==> src/rtl/frame_ram_pkg.sv <==
// rtl/frame_ram_pkg.sv - shared widths, arbiter state encoding and pixel packing
package frame_ram_pkg;

    localparam int ADDR_W_DEF = 26;
    localparam int DATA_W_DEF = 24;

    typedef enum logic [1:0] {
        IDLE    = 2'd0,
        RD_ACK  = 2'd1,
        RD_DATA = 2'd2,
        WR_ACK  = 2'd3
    } arb_state_t;

    function automatic logic [23:0] pack_rgb(input logic [7:0] red,
                                             input logic [7:0] green,
                                             input logic [7:0] blue);
        return {red, green, blue};
    endfunction

endpackage

==> src/rtl/wr_cmd_fifo.sv <==
// rtl/wr_cmd_fifo.sv - write-command FIFO; a push on a full FIFO is taken when a pop frees the slot
module wr_cmd_fifo #(
    parameter int WIDTH = 50,
    parameter int DEPTH = 4
) (
    input  logic             clk,
    input  logic             reset,
    input  logic             push,
    input  logic             pop,
    input  logic [WIDTH-1:0] din,
    output logic [WIDTH-1:0] dout,
    output logic             full,
    output logic             empty
);
    localparam int PTR_W = $clog2(DEPTH);
    localparam logic [PTR_W:0] FULL_CNT = (PTR_W + 1)'(DEPTH);

    logic [WIDTH-1:0] mem [DEPTH];
    logic [PTR_W-1:0] wr_ptr;
    logic [PTR_W-1:0] rd_ptr;
    logic [PTR_W:0]   count;
    logic             do_push;
    logic             do_pop;

    assign full    = (count == FULL_CNT);
    assign empty   = (count == '0);
    assign do_pop  = pop && !empty;
    assign do_push = push && (!full || do_pop);
    assign dout    = mem[rd_ptr];

    always_ff @(posedge clk) begin
        if (do_push) begin
            mem[wr_ptr] <= din;
        end
    end

    always_ff @(posedge clk or posedge reset) begin
        if (reset) begin
            wr_ptr <= '0;
            rd_ptr <= '0;
            count  <= '0;
        end else begin
            if (do_push) begin
                wr_ptr <= wr_ptr + PTR_W'(1);
            end
            if (do_pop) begin
                rd_ptr <= rd_ptr + PTR_W'(1);
            end
            if (do_push && !do_pop) begin
                count <= count + (PTR_W + 1)'(1);
            end else if (do_pop && !do_push) begin
                count <= count - (PTR_W + 1)'(1);
            end
        end
    end

endmodule

==> src/rtl/frame_ram_arbiter.sv <==
// rtl/frame_ram_arbiter.sv - frame-RAM port shared by queued pixel writes and prioritised scan-out reads
module frame_ram_arbiter
    import frame_ram_pkg::*;
#(
    parameter int ADDR_W        = ADDR_W_DEF,
    parameter int DATA_W        = DATA_W_DEF,
    parameter int WFIFO_DEPTH   = 4,
    parameter int MAX_RD_STREAK = 8
) (
    input  logic              clk,
    input  logic              reset,
    input  logic              wr_strobe,
    input  logic [ADDR_W-1:0] wr_addr,
    input  logic [DATA_W-1:0] wr_data,
    output logic              wr_pending,
    output logic              wr_overflow,
    input  logic              ovf_clr,
    input  logic              rd_req,
    input  logic [ADDR_W-1:0] rd_addr,
    output logic              rd_grant,
    output logic              rd_valid,
    output logic [DATA_W-1:0] rd_data,
    output logic              mem_req,
    output logic              mem_we,
    output logic [ADDR_W-1:0] mem_addr,
    output logic [DATA_W-1:0] mem_wdata,
    input  logic              mem_ack,
    input  logic              mem_rvalid,
    input  logic [DATA_W-1:0] mem_rdata
);
    localparam int STREAK_W = $clog2(MAX_RD_STREAK + 1);
    localparam logic [STREAK_W-1:0] STREAK_MAX = STREAK_W'(MAX_RD_STREAK);

    arb_state_t                 state;
    arb_state_t                 state_next;
    logic [STREAK_W-1:0]        streak;
    logic                       do_read;
    logic                       do_write;
    logic                       fifo_full;
    logic                       fifo_empty;
    logic [ADDR_W+DATA_W-1:0]   fifo_dout;
    logic                       ovf_set;

    wr_cmd_fifo #(
        .WIDTH(ADDR_W + DATA_W),
        .DEPTH(WFIFO_DEPTH)
    ) u_wr_cmd_fifo (
        .clk   (clk),
        .reset (reset),
        .push  (wr_strobe),
        .pop   (do_write),
        .din   ({wr_addr, wr_data}),
        .dout  (fifo_dout),
        .full  (fifo_full),
        .empty (fifo_empty)
    );

    // A strobe on a full FIFO survives only if this edge pops the head.
    assign ovf_set    = wr_strobe && fifo_full && !do_write;
    assign wr_pending = !fifo_empty || (state == WR_ACK);

    always_ff @(posedge clk or posedge reset) begin
        if (reset) begin
            state <= IDLE;
        end else begin
            state <= state_next;
        end
    end

    always_comb begin
        state_next = state;
        do_read    = 1'b0;
        do_write   = 1'b0;
        case (state)
            IDLE: begin
                if (rd_req && (fifo_empty || streak < STREAK_MAX)) begin
                    do_read    = 1'b1;
                    state_next = RD_ACK;
                end else if (!fifo_empty) begin
                    do_write   = 1'b1;
                    state_next = WR_ACK;
                end
            end
            RD_ACK:  if (mem_ack)    state_next = RD_DATA;
            RD_DATA: if (mem_rvalid) state_next = IDLE;
            WR_ACK:  if (mem_ack)    state_next = IDLE;
            default: state_next = IDLE;
        endcase
    end

    always_ff @(posedge clk or posedge reset) begin
        if (reset) begin
            mem_req     <= 1'b0;
            mem_we      <= 1'b0;
            mem_addr    <= '0;
            mem_wdata   <= '0;
            rd_grant    <= 1'b0;
            rd_valid    <= 1'b0;
            rd_data     <= '0;
            streak      <= '0;
            wr_overflow <= 1'b0;
        end else begin
            rd_grant <= (state == RD_ACK) && mem_ack;
            rd_valid <= (state == RD_DATA) && mem_rvalid;
            if ((state == RD_DATA) && mem_rvalid) begin
                rd_data <= mem_rdata;
            end

            if (do_read) begin
                mem_req   <= 1'b1;
                mem_we    <= 1'b0;
                mem_addr  <= rd_addr;
                mem_wdata <= '0;
            end else if (do_write) begin
                mem_req   <= 1'b1;
                mem_we    <= 1'b1;
                mem_addr  <= fifo_dout[ADDR_W+DATA_W-1:DATA_W];
                mem_wdata <= fifo_dout[DATA_W-1:0];
            end else if (((state == RD_ACK) || (state == WR_ACK)) && mem_ack) begin
                mem_req <= 1'b0;
            end

            // Streak only measures how long a queued write has been held off.
            if (fifo_empty || do_write) begin
                streak <= '0;
            end else if (do_read && (streak < STREAK_MAX)) begin
                streak <= streak + STREAK_W'(1);
            end

            if (ovf_set) begin
                wr_overflow <= 1'b1;
            end else if (ovf_clr) begin
                wr_overflow <= 1'b0;
            end
        end
    end

endmodule

==> config.mk <==
export PLATFORM = ihp-sg13g2
export DESIGN_NAME = frame_ram_arbiter
export DESIGN_NICKNAME = d
export VERILOG_FILES = /design/src/rtl/frame_ram_pkg.sv /design/src/rtl/wr_cmd_fifo.sv /design/src/rtl/frame_ram_arbiter.sv
export SDC_FILE = /design/constraint.sdc
export NUM_CORES = 1
export LEC_CHECK = 0
export ABC_AREA = 1
export BUFFER_PORTS_ARGS = -buffer_cell sg13g2_buf_1
export CAP_MARGIN = 20
export CORE_ASPECT_RATIO = 0.75
export CORE_MARGIN = 20
export CORE_UTILIZATION = 53
export CTS_BUF_LIST = sg13g2_buf_8
export DETAILED_ROUTE_END_ITERATION = 16
export PLACE_DENSITY = 0.88
export SLEW_MARGIN = 0
export SYNTH_ARGS = -nofsm -noshare
export SYNTH_HDL_FRONTEND = slang
export SYNTH_SLANG_ARGS = --single-unit
export TNS_END_PERCENT = 100
==> constraint.sdc <==
create_clock -name clk -period 2.2 [get_ports clk]
set_input_delay 0.44 -clock clk [delete_from_list [all_inputs] [get_ports clk]]
set_output_delay 0.44 -clock clk [all_outputs]
set_load 0.005 [all_outputs]
Word level (Yosys, flattened, before mapping)
Memories as Yosys holds them, arrays and structs flattened.
Cells that the tools add are included.
{ "op_classes": {"add_sub_neg": 5, "magnitude_cmp": 1, "eq_ne": 8, "n_mux": 28, "reduce_logical": 29} }
{ "ops": {"columns": ["operator", "n"], "rows": [
  ["2-to-1 mux 26 bit", 2],
  ["2-to-1 mux 24 bit", 2],
  ["2-to-1 mux 1 bit", 14],
  ["logical AND 1 bit", 11],
  ["2-to-1 mux 2 bit", 5],
  ["2-to-1 mux 4 bit", 2],
  ["case mux 2 bit (4 select lines)", 1],
  ["nonzero test 2 bit", 4],
  ["2-to-1 mux 3 bit", 2],
  ["inequality test 2 bit, second input constant", 3],
  ["logical NOT 1 bit", 5],
  ["logical OR 1 bit", 5],
  ["adder 2 x 1 -> 2 bit, second input constant", 2],
  ["adder 4 x 1 -> 4 bit, second input constant", 1],
  ["equality test 2 bit, second input constant", 2],
  ["less-than comparator 4 bit, second input constant", 1],
  ["AND reduction 4 bit", 1],
  ["adder 3 x 1 -> 3 bit, second input constant", 1],
  ["equality test 3 bit, second input constant", 1],
  ["logical NOT 3 bit", 1],
  ["inequality test 3 bit, second input constant", 1],
  ["nonzero test 3 bit", 1],
  ["subtractor 3 x 1 -> 3 bit, second input constant", 1],
  ["equality test 2 x 1 -> 1 bit, second input constant", 1],
  ["logical NOT 2 bit", 1]
]} }
{ "word_totals": {"reg_bits": 92, "ramBits": 200, "inputBits": 107, "mem_count": 1} }
{ "mem_list": {"columns": ["memory", "words", "word_bits", "read_ports", "rd_clocked_by_memory_dff", "write_ports", "line_no", "text"], "rows": [
  ["u_wr_cmd_fifo.mem", 4, 50, 1, 0, 1, "wr_cmd_fifo.sv:18", "logic [WIDTH-1:0] mem [DEPTH];"]
]} }

Depth between registers and ports, before layout
Gate-level depths: netlist of the first run.
{ "depth": {"depth_word": 12, "ltp_mapped": 13, "ltp_nobuf": 11} }

Cells and area by module
From an unflattened synthesis of the first run, not the netlist that was laid out.
{ "unflattened": {"cells_unflattened": 1467, "area_unflattened_um2": 25038.6} }
{ "modules_own_cells": {"columns": ["mod", "instances", "cells_each", "area_per_inst_um2", "seq_area_each_um2"], "rows": [
  ["wr_cmd_fifo", 1, 1031, 17908.1, 10140.7],
  ["frame_ram_arbiter", 1, 436, 7130.6, 4164.0]
]} }

Worst setup path after synthesis of the first run
No wires, ideal clock.
{ "synth_path": {"kind": "input to register", "from": "input port rd_req", "to": "memory u_wr_cmd_fifo.mem[1][0]", "setup_time_ns": 0.126, "arrival_time_ns": 1.120, "required_time_ns": 2.074, "path_slack_ns": 0.953, "path_stages": 9, "n_path_buf": 2, "path_cell_list": "nand2_2 nand2_2 nand2_2 nand2_2 nor2_2 nand2_2 buf_16 buf_16 o21ai_1"} }
{ "synth_via": {"elab_chain_len": 8} }
{ "synth_rtl": {"columns": ["element", "line_no", "text"], "rows": [
  ["start, declared", "frame_ram_arbiter.sv:18", "input logic rd_req,"],
  ["logical AND 1 bit", "frame_ram_arbiter.sv:76", "if (rd_req && (fifo_empty || streak < STREAK_MAX)) begin"],
  ["2-to-1 mux 1 bit", "frame_ram_arbiter.sv:76", null],
  ["2-to-1 mux 1 bit", "frame_ram_arbiter.sv:74", "case (state)"],
  ["logical AND 1 bit", "wr_cmd_fifo.sv:27", "assign do_pop = pop && !empty;"],
  ["logical OR 1 bit", "wr_cmd_fifo.sv:28", "assign do_push = push && (!full || do_pop);"],
  ["logical AND 1 bit", "wr_cmd_fifo.sv:28", null],
  ["2-to-1 mux 1 bit", "wr_cmd_fifo.sv:32", "if (do_push) begin"],
  ["2-to-1 mux 1 bit (not written as such)", "wr_cmd_fifo.sv:33", "mem[wr_ptr] <= din;"],
  ["end, declared", "wr_cmd_fifo.sv:18", null]
]} }
No other way between the ends.

Final worst setup path of the first run
{ "layout_path": {"from": "register u_wr_cmd_fifo.count[2]", "to": "memory u_wr_cmd_fifo.mem[0][7]"} }
{ "layout_via": {"elab_chain_len": 10} }
{ "layout_rtl": {"columns": ["element", "line_no", "text"], "rows": [
  ["start, declared", "wr_cmd_fifo.sv:21", "logic [PTR_W:0] count;"],
  ["start signal, assigned", "wr_cmd_fifo.sv:50", "count <= count + (PTR_W + 1)'(1);"],
  ["start signal, assigned", "wr_cmd_fifo.sv:52", "count <= count - (PTR_W + 1)'(1);"],
  ["logical NOT 3 bit", "wr_cmd_fifo.sv:26", "assign empty = (count == '0);"],
  ["logical OR 1 bit", "frame_ram_arbiter.sv:76", null],
  ["logical AND 1 bit", "frame_ram_arbiter.sv:76", null],
  ["2-to-1 mux 1 bit", "frame_ram_arbiter.sv:76", null],
  ["2-to-1 mux 1 bit", "frame_ram_arbiter.sv:74", null],
  ["logical AND 1 bit", "wr_cmd_fifo.sv:27", null],
  ["logical OR 1 bit *", "wr_cmd_fifo.sv:28", null],
  ["logical AND 1 bit *", "wr_cmd_fifo.sv:28", null],
  ["2-to-1 mux 1 bit *", "wr_cmd_fifo.sv:32", null],
  ["2-to-1 mux 1 bit (not written as such) *", "wr_cmd_fifo.sv:33", null]
]} }
Mark *: on every way between the ends. The rest lies on a longest branch, timed or not.

==> results of run 1 <==
[path summary, 6_finish.rpt]
| check | end | from | slack, ns |
|---|---|---|---|
| setup reg to reg | u_wr_cmd_fifo.mem[0][7]$_DFFE_PP_ | u_wr_cmd_fifo.count[2]$_DFFE_PP0P_ | 0.42 |
| hold reg to reg | rd_grant$_DFF_PP0_ | state[1]$_DFFE_PP0P_ | 0.29 |
| max in group asynchronous | mem_addr[9]$_DFFE_PP0P_ | reset | 1.19 |
| min in group asynchronous | mem_req$_DFFE_PP0P_ | reset | 0.43 |
| setup / recovery | u_wr_cmd_fifo.mem[0][7]$_DFFE_PP_ | u_wr_cmd_fifo.count[2]$_DFFE_PP0P_ | 0.42 |
| hold / removal | rd_grant$_DFF_PP0_ | state[1]$_DFFE_PP0P_ | 0.29 |
[layer usage]
metal	part of all wire [%]	GRT usage, %
Metal5	0	0
Metal4	1.8	0.0263
Metal3	48	15.8
Metal2	50	21.7
[registers in the layout, summed over array words and instances, names as in the netlist, 3 cells and up]
register and flops:
u_wr_cmd_fifo.count 3, streak 4, u_wr_cmd_fifo.mem 200, mem_addr 26
mem_wdata 24, rd_data 24
[cells in the final DEF, fill, tap and decap left out]
cell type and instances:
buf_1 330, dfrbpq_1 292, nand2_1 289, o21ai_1 234, tiehi 200, a21oi_1 129
nand2_2 108, inv_1 88, buf_8 52, a22oi_1 50, a21o_1 29, mux2_1 24
buf_2 11, nor2_1 8, nand3_1 6, nor2_2 5, xnor2_1 4, buf_4 4
inv_4 3, inv_8 2, inv_2 2, xor2_1 2, nand4_1 1, nand2b_1 1
nor3_1 1
[layout make-up]
class	count	area, um2	share of cell area, %
Sequential cell	292	14300	50.6
Multi-Input combinational cell	891	8200	29.0
Timing Repair Buffer	348	2620	9.27
Tie cell	200	1450	5.13
Clock buffer	49	1160	4.08
Inverter	94	552	1.95
Clock inverter	1	10.9	0.0385
[cell families after synthesis]
family	share of synthesized area, %
compound gates	16.8
xor+xnor	0.347
buf+inv	10.2
flops	57.1
mux	1.74
other cells	0.0289
simple gates	13.8
[power by group through the flow]
stage                     clock [W]  combinational [W]  sequential, W
final                       0.00297            0.00513         0.0114
after detailed placement          0            0.00510         0.0115
after global routing        0.00318            0.00580         0.0116
after CTS                   0.00299            0.00513         0.0114
after floorplan                   0            0.00414         0.0112
after global placement            0            0.00487         0.0114
[critical path, cell delays in order, from the launching register on]
cell      delay, ns
dfrbpq_1       0.26
inv_8          0.05
nand2_2        0.07
nand2_2        0.05
nand2_2        0.05
nand2_2        0.07
nand2_2        0.06
nand2_2        0.12
inv_2          0.05
nand3_1        0.39
buf_8          0.20
buf_1          0.14
o21ai_1        0.12
[stage by stage]
stage | util (%) | hold WS (ns) | std cells | power [W]
3_3_place_gp | 58.5 | 0.271 | 1825 | 0.0163
6_report | 61.0 | 0.288 | 1875 | 0.0195
4_1_cts | 61.0 | 0.290 | 1875 | 0.0195
3_5_place_dp | 58.5 | 0.280 | 1825 | 0.0166
2_1_floorplan | - | 0.260 | 1574 | 0.0153
5_1_grt | 61.0 | 0.302 | 1875 | 0.0206
==> key figures, run 1 <==
Timing
  • Final Max Tran Viols: 0
  • Worst-Margin Slew: approximately 0.48 ns
  • Total Neg Setup Slack: 0 ns
  • Achievable Freq: ~0.56 GHz
  • Skew final: roughly 0.015 ns
  • Crit path time final: between 1.5 and 2 ns
  • Final hold vios: 0
  • Max_slew headroom: slightly above 80%
  • Max-fanout violation count: 0
  • Final setup fails: 0
  • Fin worst setup slack: approximately 0.42 ns
  • Part of the cycle the worst path needs: 80.8%
  • RSZ-0062 raised after global routing: false

Place
  • Setup WS pre-CTS: 0.375 ns
  • GP Congestion: between 0.5 and 0.6
  • Hpwl dp: ~38,000 um
  • Placement Cell Area: 27,100 um2
  • Port Buf Inserts: 186

Global route
  • Total track usage: a little under a tenth
  • Grt ovf: 0
  • Initial antenna violation count: 0
  • Vias in the first global route: around 11,000
  • First-pass GRT wire length: about 74,000 um
  • Largest net degree at the start of global routing: 9

CTS
  • Post-CTS sizing: 0
  • Clock Tree Root: buf_8
  • Htree depth: 3
  • Clk sinks: 292
  • CTS Buffer Depth: 3
  • Skew-Pair Late Insertion Delay: between 0.2 and 0.3 ns
  • Clock-pin transition on the worst setup and hold timing paths: ~0.030 ns
  • Post-CTS Setup Repair Bufs: 0
  • TritonCTS Buffers: between 40 and 50
  • CTS tree: built
  • # hold bufs at CTS: 0

Critical path
  • WP data required: between 2 and 2.5 ns
  • Worst Setup Start Kind: flop
  • WP data arrival: between 1.5 and 2 ns
  • Crit Path Category: reg -> reg
  • Critical Path End Type: flop
  • Crit Path Max Fanout: 8
  • Reg2reg path depth: 12

Detailed routing
  • Vias: about 11,000
  • Remaining DRCs: 0
  • Detailed Routing Iterations Pass 1: 4
  • Final ANT Viol Nets: 0
  • Initial DRC count: 507
  • WL Metal4: roughly 840 um
  • Total wire length: 47,300 um
  • Metal3 wire len: roughly 23,000 um
  • Drt wl/cell: ~25 um
  • Vias per cell: 5.61
  • DRT Metal2 WL: between 20,000 and 25,000 um

Pwr
  • Pleak: approximately 1300 nW
  • Flop pwr share: about three fifths
  • Cell-internal power: roughly 0.014 W
  • Sw Ratio: 27.4%
  • Power density over cell area: 689 nW/um2
  • Sw power: 0.00534 W
  • Clock Power Share: about 15%
  • Gate power share: about a quarter
  • Max IR drop VDD: between 10,000 and 15,000 uV

Synthesis
  • Area share of the largest cell type after synthesis: between 50% and 60%
  • Commonest cells post-synth: dfrbpq_1 (292), nand2_1 (289), o21ai_1 (234)
  • #FFs+latches synth: 292
  • Synth cell types: 26
  • Syn. warnings: 1
  • Cell count after synthesis: between 1,000 and 1,500
  • Most frequent cell after synthesis: dfrbpq_1
  • Main flop type after synthesis: dfrbpq_1
  • Mean post-synth cell area: ~18 um2
  • Yosys top cell by area: dfrbpq_1
  • Post-Syn Area: between 20,000 and 30,000 um2
  • Largest cells by area after synthesis: dfrbpq_1 (57%), o21ai_1 (8.5%), nand2_1 (8.4%), nand2_2 (4.7%), a21oi_1 (4.7%)
  • Sequential area share after synthesis: 57.1%

Floorplanning
  • Initial Utilization: between 50% and 60%
  • # IOs: 187
  • Core Region: 46,400 um2
  • Die ar.: 66,500 um2
  • Die Ht: 228 um
  • Die Width: approximately 290 um
  • N_taps: 0
  • Placement Rows: 49

Finish
  • # diodes: 0
  • Share of layout cells above drive strength 1: about a tenth
  • Area growth syn-to-layout: 12.9%
  • Fillers: about 2,400
  • Post-route cell area: roughly 28,000 um2
  • Nets: between 1,500 and 2,000

Min path
  • Type of the worst min-delay path: reg -> reg
  • Hold path cells: 1

Status
  • Status: complete, no violations

Job
  • Max Cap Viol: 0
(Power assumes the default switching activity.)
==> run 2, diff against run 1 <==
==> constraint.sdc (replaced) <==
create_clock -name clk -period 1.45 [get_ports clk]
set_input_delay 0.29 -clock clk [delete_from_list [all_inputs] [get_ports clk]]
set_output_delay 0.29 -clock clk [all_outputs]
set_load 0.005 [all_outputs]
==> key figures, run 2 (synthesized netlist as in run 1, its figures left out) <==
Global route
  • Total track usage: 9.31% (+0.070 points)
  • Grt ovf: 0 (unchanged)
  • Vias in the first global route: 11,043 (+1.2%)
  • Initial antenna violation count: 0 (unchanged)
  • Largest net degree at the start of global routing: 9 (unchanged)
  • First-pass GRT wire length: 74,400 um (+1.0%)

Timing
  • Worst-Margin Slew: 0.270 ns (-0.209 ns)
  • Final hold vios: 0 (unchanged)
  • Skew final: 0.00815 ns (-0.00640 ns)
  • Final Max Tran Viols: 0 (unchanged)
  • Final setup fails: 0 (unchanged)
  • Max_slew headroom: 89.2% (+8.3 points)
  • Part of the cycle the worst path needs: 95.6% (+15 points)
  • Max-fanout violation count: 0 (unchanged)
  • Crit path time final: 1.39 ns (-0.391 ns)
  • Achievable Freq: 0.721 GHz (+28%)

Finish
  • Final Util: 62.5% (+1.5 points)
  • Nets: 2,021 (+2.1%)
  • Area growth syn-to-layout: 15.6%
  • Max reg flops: 200 (unchanged)
  • Post-route cell area: 29,000 um2 (+2.4%)
  • # diodes: 0 (unchanged)
  • Most frequent cells in the layout: buf_1 (306), nand2_1 (289), dfrbpq_1 (289)
  • Biggest regs: u_wr_cmd_fifo.mem x200, mem_addr x26
  • Final non-filler cell total: 1,916 (+2.2%)
  • Commonest non-fill, non-tap cell in the layout: buf_1
  • Share of layout cells above drive strength 1: 13.3% (+3.3 points)
  • Largest reg by FF count: u_wr_cmd_fifo.mem

CTS
  • CTS tree: built
  • Clock-pin transition on the worst setup and hold timing paths: 0.03 ns (about the same)
  • # hold bufs at CTS: 0 (unchanged)
  • Skew-Pair Late Insertion Delay: 0.29 ns (about the same)
  • Htree depth: 3 (unchanged)
  • Clk sinks: 292 (unchanged)
  • CTS Buffer Depth: 3 (unchanged)
  • TritonCTS Buffers: 46 (unchanged)
  • Clock Tree Root: buf_8

Critical path
  • Worst Setup Start Kind: flop
  • Crit Path Category: reg -> reg
  • WP data required: 1.60 ns (-0.75 ns)
  • Crit Path Max Fanout: 8 (unchanged)
  • WP data arrival: 1.54 ns (-0.39 ns)
  • Critical Path End Type: flop
  • R2R Setup Slk: 0.06 ns (-0.36 ns)

Pwr
  • Power density over cell area: 1040 nW/um2 (+51%)
  • Max IR drop VDD: 27,600 uV (+85%)
  • Pleak: 1250 nW (-2.7%)

Floorplanning
  • Initial Utilization: 54.0% (unchanged)
  • # IOs: 187 (unchanged)
  • Core Region: 46,400 um2 (unchanged)
  • Die ar.: 66,500 um2 (unchanged)
  • Die Ht: 228 um (unchanged)
  • Placement Rows: 49 (unchanged)
  • Die Width: 291 um (unchanged)
  • N_taps: 0 (unchanged)

Detailed routing
  • Remaining DRCs: 0 (unchanged)
  • Initial DRC count: 554 (+9.3%)
  • Vias: 10,769 (+2.4%)
  • Final ANT Viol Nets: 0 (unchanged)
  • Vias per cell: 5.62 (+0.22%)
  • Drt wl/cell: 25.0 um (-0.96%)
  • Detailed Routing Iterations Pass 1: 5 (+1)
  • Total wire length: 47,900 um (+1.2%)

Job
  • Max Cap Viol: 0 (unchanged)

Place
  • Placed cells: 1,860 (+1.9%)
  • Placement Cell Area: 27,600 um2 (+1.9%)
  • Hpwl dp: 37,600 um (+0.20%)
  • Port Buf Inserts: 186 (unchanged)
  • GP Congestion: 0.572 (+0.10%)

Min path
  • Type of the worst min-delay path: in -> reg

Status
  • Status: complete, no violations
run 2: routing by layer:
metal	GRT usage, %	up-vias	wire, um
Metal2	22.7	4894	25100
Metal3	15.3	207	22000
Metal5	0	-	0
Metal1	-	5668	-
Metal4	0.0328	0	890
run 2: through the flow:
step	TNS, ns	total power [W]	worst slack [ns]	hold WS (ns)
global placement	0	0.0251	0.0741	0.274
finish	0	0.0302	0.0637	0.203
floorplan	0	0.0233	0.149	0.260
CTS	0	0.0301	0.0278	0.172
detailed placement	-0.256	0.0256	-0.0771	0.278
global route	-0.0401	0.0319	-0.0190	0.163
run 2: timing repair:
item	4_1_cts	5_1_grt
gates resized for setup	2	29
setup buffers	1	6
cloned	0	0
pin swaps	2	5
endpoints found under the setup margin	8	157
run 2: final timing paths:
path,endpoint,depth (start not counted),from
max in group asynchronous,mem_wdata[2]$_DFFE_PP0P_,4,reset
max reg2reg,u_wr_cmd_fifo.mem[3][43]$_DFFE_PP_,13,u_wr_cmd_fifo.count[2]$_DFFE_PP0P_
min reg2reg,u_wr_cmd_fifo.mem[2][22]$_DFFE_PP_,2,u_wr_cmd_fifo.mem[2][22]$_DFFE_PP_
min,rd_data[18]$_DFFE_PP0P_,2,mem_rdata[18]
min in group asynchronous,mem_wdata[9]$_DFFE_PP0P_,3,reset
max,u_wr_cmd_fifo.mem[3][43]$_DFFE_PP_,13,u_wr_cmd_fifo.count[2]$_DFFE_PP0P_
run 2: report_power, final:
group / switching (W) / internal (W) / total [W]
registers: 0.00136 / 0.0159 / 0.0173
clock network: 0.00198 / 0.00250 / 0.00448
logic: 0.00488 / 0.00360 / 0.00847
total: 0.00822 / 0.0220 / 0.0302
run 2: area by class of cell:
cell class              count  area [um2]
tie cells                 200        1450
repair buffers            389        3310
fillers                  2379       17400
flip-flops and latches    292       14300
clock inverters             1        10.9
inverters                  94         552
multi-input cells         891        8200
clock buffers              49        1160
run 2: critical path, stage by stage, from the launching register on:
cell and delay, ns:
dfrbpq_2 0.23, inv_8 0.03, nand2_2 0.04, nand2_2 0.04, nand2_2 0.05, nand2_2 0.07
nand2_2 0.06, nand2_2 0.07, nor2_2 0.11, nand2_2 0.08, buf_2 0.11, buf_2 0.11
buf_2 0.14, o21ai_1 0.11
==> run 3, diff against run 2 <==
--- a/config.mk
+++ b/config.mk
@@ -13,6 +13,7 @@
 export CORE_UTILIZATION = 53
 export CTS_BUF_LIST = sg13g2_buf_8
 export DETAILED_ROUTE_END_ITERATION = 16
+export MAX_ROUTING_LAYER = Metal4
 export PLACE_DENSITY = 0.88
 export SLEW_MARGIN = 0
 export SYNTH_ARGS = -nofsm -noshare
==> key figures, run 3 (synthesized netlist as in run 1, its figures left out) <==
CTS
  • Clock Tree Root: buf_8
  • CTS Buffer Depth: 3 (unchanged)
  • Clk sinks: 292 (unchanged)
  • # hold bufs at CTS: 0 (unchanged)
  • Clock-pin transition on the worst setup and hold timing paths: 0.03 ns (about the same)
  • Htree depth: 3 (unchanged)
  • TritonCTS Buffers: 46 (unchanged)
  • CTS tree: built
  • Skew-Pair Late Insertion Delay: 0.28 ns (about the same)

Timing
  • Achievable Freq: 0.731 GHz (+1.4%)
  • Crit path time final: 1.37 ns (-0.0188 ns)
  • Worst hold margin: 0.202 ns (-0.00109 ns)
  • Max-fanout violation count: 0 (unchanged)
  • Final Max Tran Viols: 0 (unchanged)
  • Worst-Margin Slew: 0.271 ns (+0.00149 ns)
  • Max_slew headroom: 89.2% (about the same)
  • Final setup fails: 0 (unchanged)
  • Part of the cycle the worst path needs: 94.3% (-1.3 points)
  • Final hold vios: 0 (unchanged)
  • Fin worst setup slack: 0.0825 ns (+0.0188 ns)
  • Skew final: 0.00781 ns (-0.000340 ns)

Critical path
  • CP cell instances: nor2_2 -> nand2_2 -> nand2_2 -> nand2_2 -> nand2_2 -> nand2_2 -> nand2_2 -> inv_2 -> nand3_1 -> buf_4 -> buf_1 -> buf_1 -> nand2_1 -> o21ai_1
  • Reg2reg path depth: 14 (+1)
  • Critical Path End Type: flop
  • Worst Setup Start Kind: flop
  • WP data arrival: 1.52 ns (-0.02 ns)
  • Crit-path max cell delay: 0.19 ns (-0.04 ns)
  • WP data required: 1.60 ns (about the same)
  • CP most frequent cell: nand2_2
  • Crit Path Max Fanout: 6 (-2)
  • Slowest cell on the critical path: dfrbpq_2
  • Crit Path Category: reg -> reg

Detailed routing
  • Detailed Routing Iterations Pass 1: 5 (unchanged)
  • Total wire length: 47,900 um (about the same)
  • Final ANT Viol Nets: 0 (unchanged)
  • Initial DRC count: 537 (-3.1%)
  • Remaining DRCs: 0 (unchanged)
  • Vias per cell: 5.63 (+0.15%)
  • Vias: 10,780 (+0.10%)
  • Drt wl/cell: 25.0 um (about the same)

Global route
  • First-pass GRT wire length: 74,400 um (about the same)
  • Initial antenna violation count: 0 (unchanged)
  • GR peak layer: Metal2
  • Grt ovf: 0 (unchanged)
  • Metal3 Track Usage GR: 15.3% (+0.036 points)
  • Total track usage: 12.9% (+3.6 points)
  • Metal2 usage: 22.5% (-0.24 points)
  • Largest net degree at the start of global routing: 9 (unchanged)
  • GR Layer Usage Metal4: 0.125% (+0.092 points)
  • Vias in the first global route: 11,154 (+1.0%)

Floorplanning
  • Die Width: 291 um (unchanged)
  • Die Ht: 228 um (unchanged)
  • Initial Utilization: 54.0% (unchanged)
  • Placement Rows: 49 (unchanged)
  • # IOs: 187 (unchanged)
  • Die ar.: 66,500 um2 (unchanged)
  • Core Region: 46,400 um2 (unchanged)
  • N_taps: 0 (unchanged)

Finish
  • Max reg flops: 200 (unchanged)
  • Most frequent cells in the layout: buf_1 (304), nand2_1 (289), dfrbpq_1 (289)
  • # diodes: 0 (unchanged)
  • Commonest non-fill, non-tap cell in the layout: buf_1
  • Area growth syn-to-layout: 15.6% (about the same)
  • Largest reg by FF count: u_wr_cmd_fifo.mem
  • Nets: 2,020 (-0.049%)
  • Share of layout cells above drive strength 1: 13.4% (+0.059 points)
  • Biggest regs: u_wr_cmd_fifo.mem x200, mem_addr x26
  • Fillers: 2,386 (+0.29%)

Status
  • Status: complete, no violations

Place
  • Hpwl dp: 37,600 um (unchanged)
  • GP Congestion: 0.717 (+25%)
  • Port Buf Inserts: 186 (unchanged)
  • Setup WS pre-CTS: -0.0771 ns (unchanged)

Job
  • Max Cap Viol: 0 (unchanged)

Min path
  • Hold path cells: 3 (+1)
  • Type of the worst min-delay path: in -> reg

Pwr
  • Pleak: 1250 nW (-0.11%)
  • Power density over cell area: 1040 nW/um2 (about the same)
  • Max IR drop VDD: 27,700 uV (+0.35%)
-- run 3: through the flow --
step | instances | TNS (ns) | utilization [%] | instance area (um2) | total power, W
4_1_cts | 1910 | 0 | 62.1 | 28800 | 0.0301
3_3_place_gp | 1859 | 0 | 59.6 | 27600 | 0.0251
6_report | 1915 | 0 | 62.5 | 29000 | 0.0302
3_5_place_dp | 1860 | -0.256 | 59.6 | 27600 | 0.0256
5_1_grt | 1915 | -0.0163 | 62.5 | 29000 | 0.0319
2_1_floorplan | 1574 | 0 | - | 26500 | 0.0233
-- run 3: final timing paths --
path / start / to / slack (ns)
setup / recovery: u_wr_cmd_fifo.count[1]$_DFFE_PP0P_ / u_wr_cmd_fifo.mem[0][17]$_DFFE_PP_ / 0.08
hold / removal: mem_ack / rd_grant$_DFF_PP0_ / 0.20
setup reg to reg: u_wr_cmd_fifo.count[1]$_DFFE_PP0P_ / u_wr_cmd_fifo.mem[0][17]$_DFFE_PP_ / 0.08
hold reg to reg: u_wr_cmd_fifo.mem[2][22]$_DFFE_PP_ / u_wr_cmd_fifo.mem[2][22]$_DFFE_PP_ / 0.29
max in group asynchronous: reset / mem_wdata[2]$_DFFE_PP0P_ / 0.68
min in group asynchronous: reset / mem_wdata[9]$_DFFE_PP0P_ / 0.45
-- run 3: routing by layer --
| metal | vias up | part of all wire [%] | wire length, um |
|---|---|---|---|
| Metal3 | 216 | 46 | 21900 |
| Metal5 | - | 0 | 0 |
| Metal2 | 4885 | 52 | 24900 |
| Metal4 | 0 | 2.2 | 1080 |
| Metal1 | 5679 | - | - |
-- run 3: repair_timing --
item | 4_1_cts | 5_1_grt
endpoints found under the setup margin | 8 | 153
endpoints found under the hold margin | 0 | 0
pin swaps | 2 | 7
setup buffers | 1 | 5
gates resized for setup | 2 | 31
-- run 3: final cells by class --
type	instances	area [um2]	area share, %
flip-flops and latches	292	14300	49.4
clock inverters	1	10.9	0.0375
clock buffers	49	1160	3.99
repair buffers	388	3310	11.4
inverters	94	552	1.90
tie cells	200	1450	5.01
multi-input cells	891	8200	28.3
-- run 3: critical path, delay by kind of cell, from the launching register on --
| kind | cells | cell delay, ns |
|---|---|---|
| compound gates | 1 | 0.05 |
| buf+inv | 4 | 0.43 |
| flops | 1 | 0.19 |
| simple gates | 9 | 0.57 |
-- run 3: where the power goes --
part | switching, W | internal [W] | total, W
Combinational | 0.00487 | 0.00360 | 0.00847
Clock | 0.00198 | 0.00250 | 0.00448
Sequential | 0.00135 | 0.0159 | 0.0173
Total | 0.00820 | 0.0220 | 0.0302
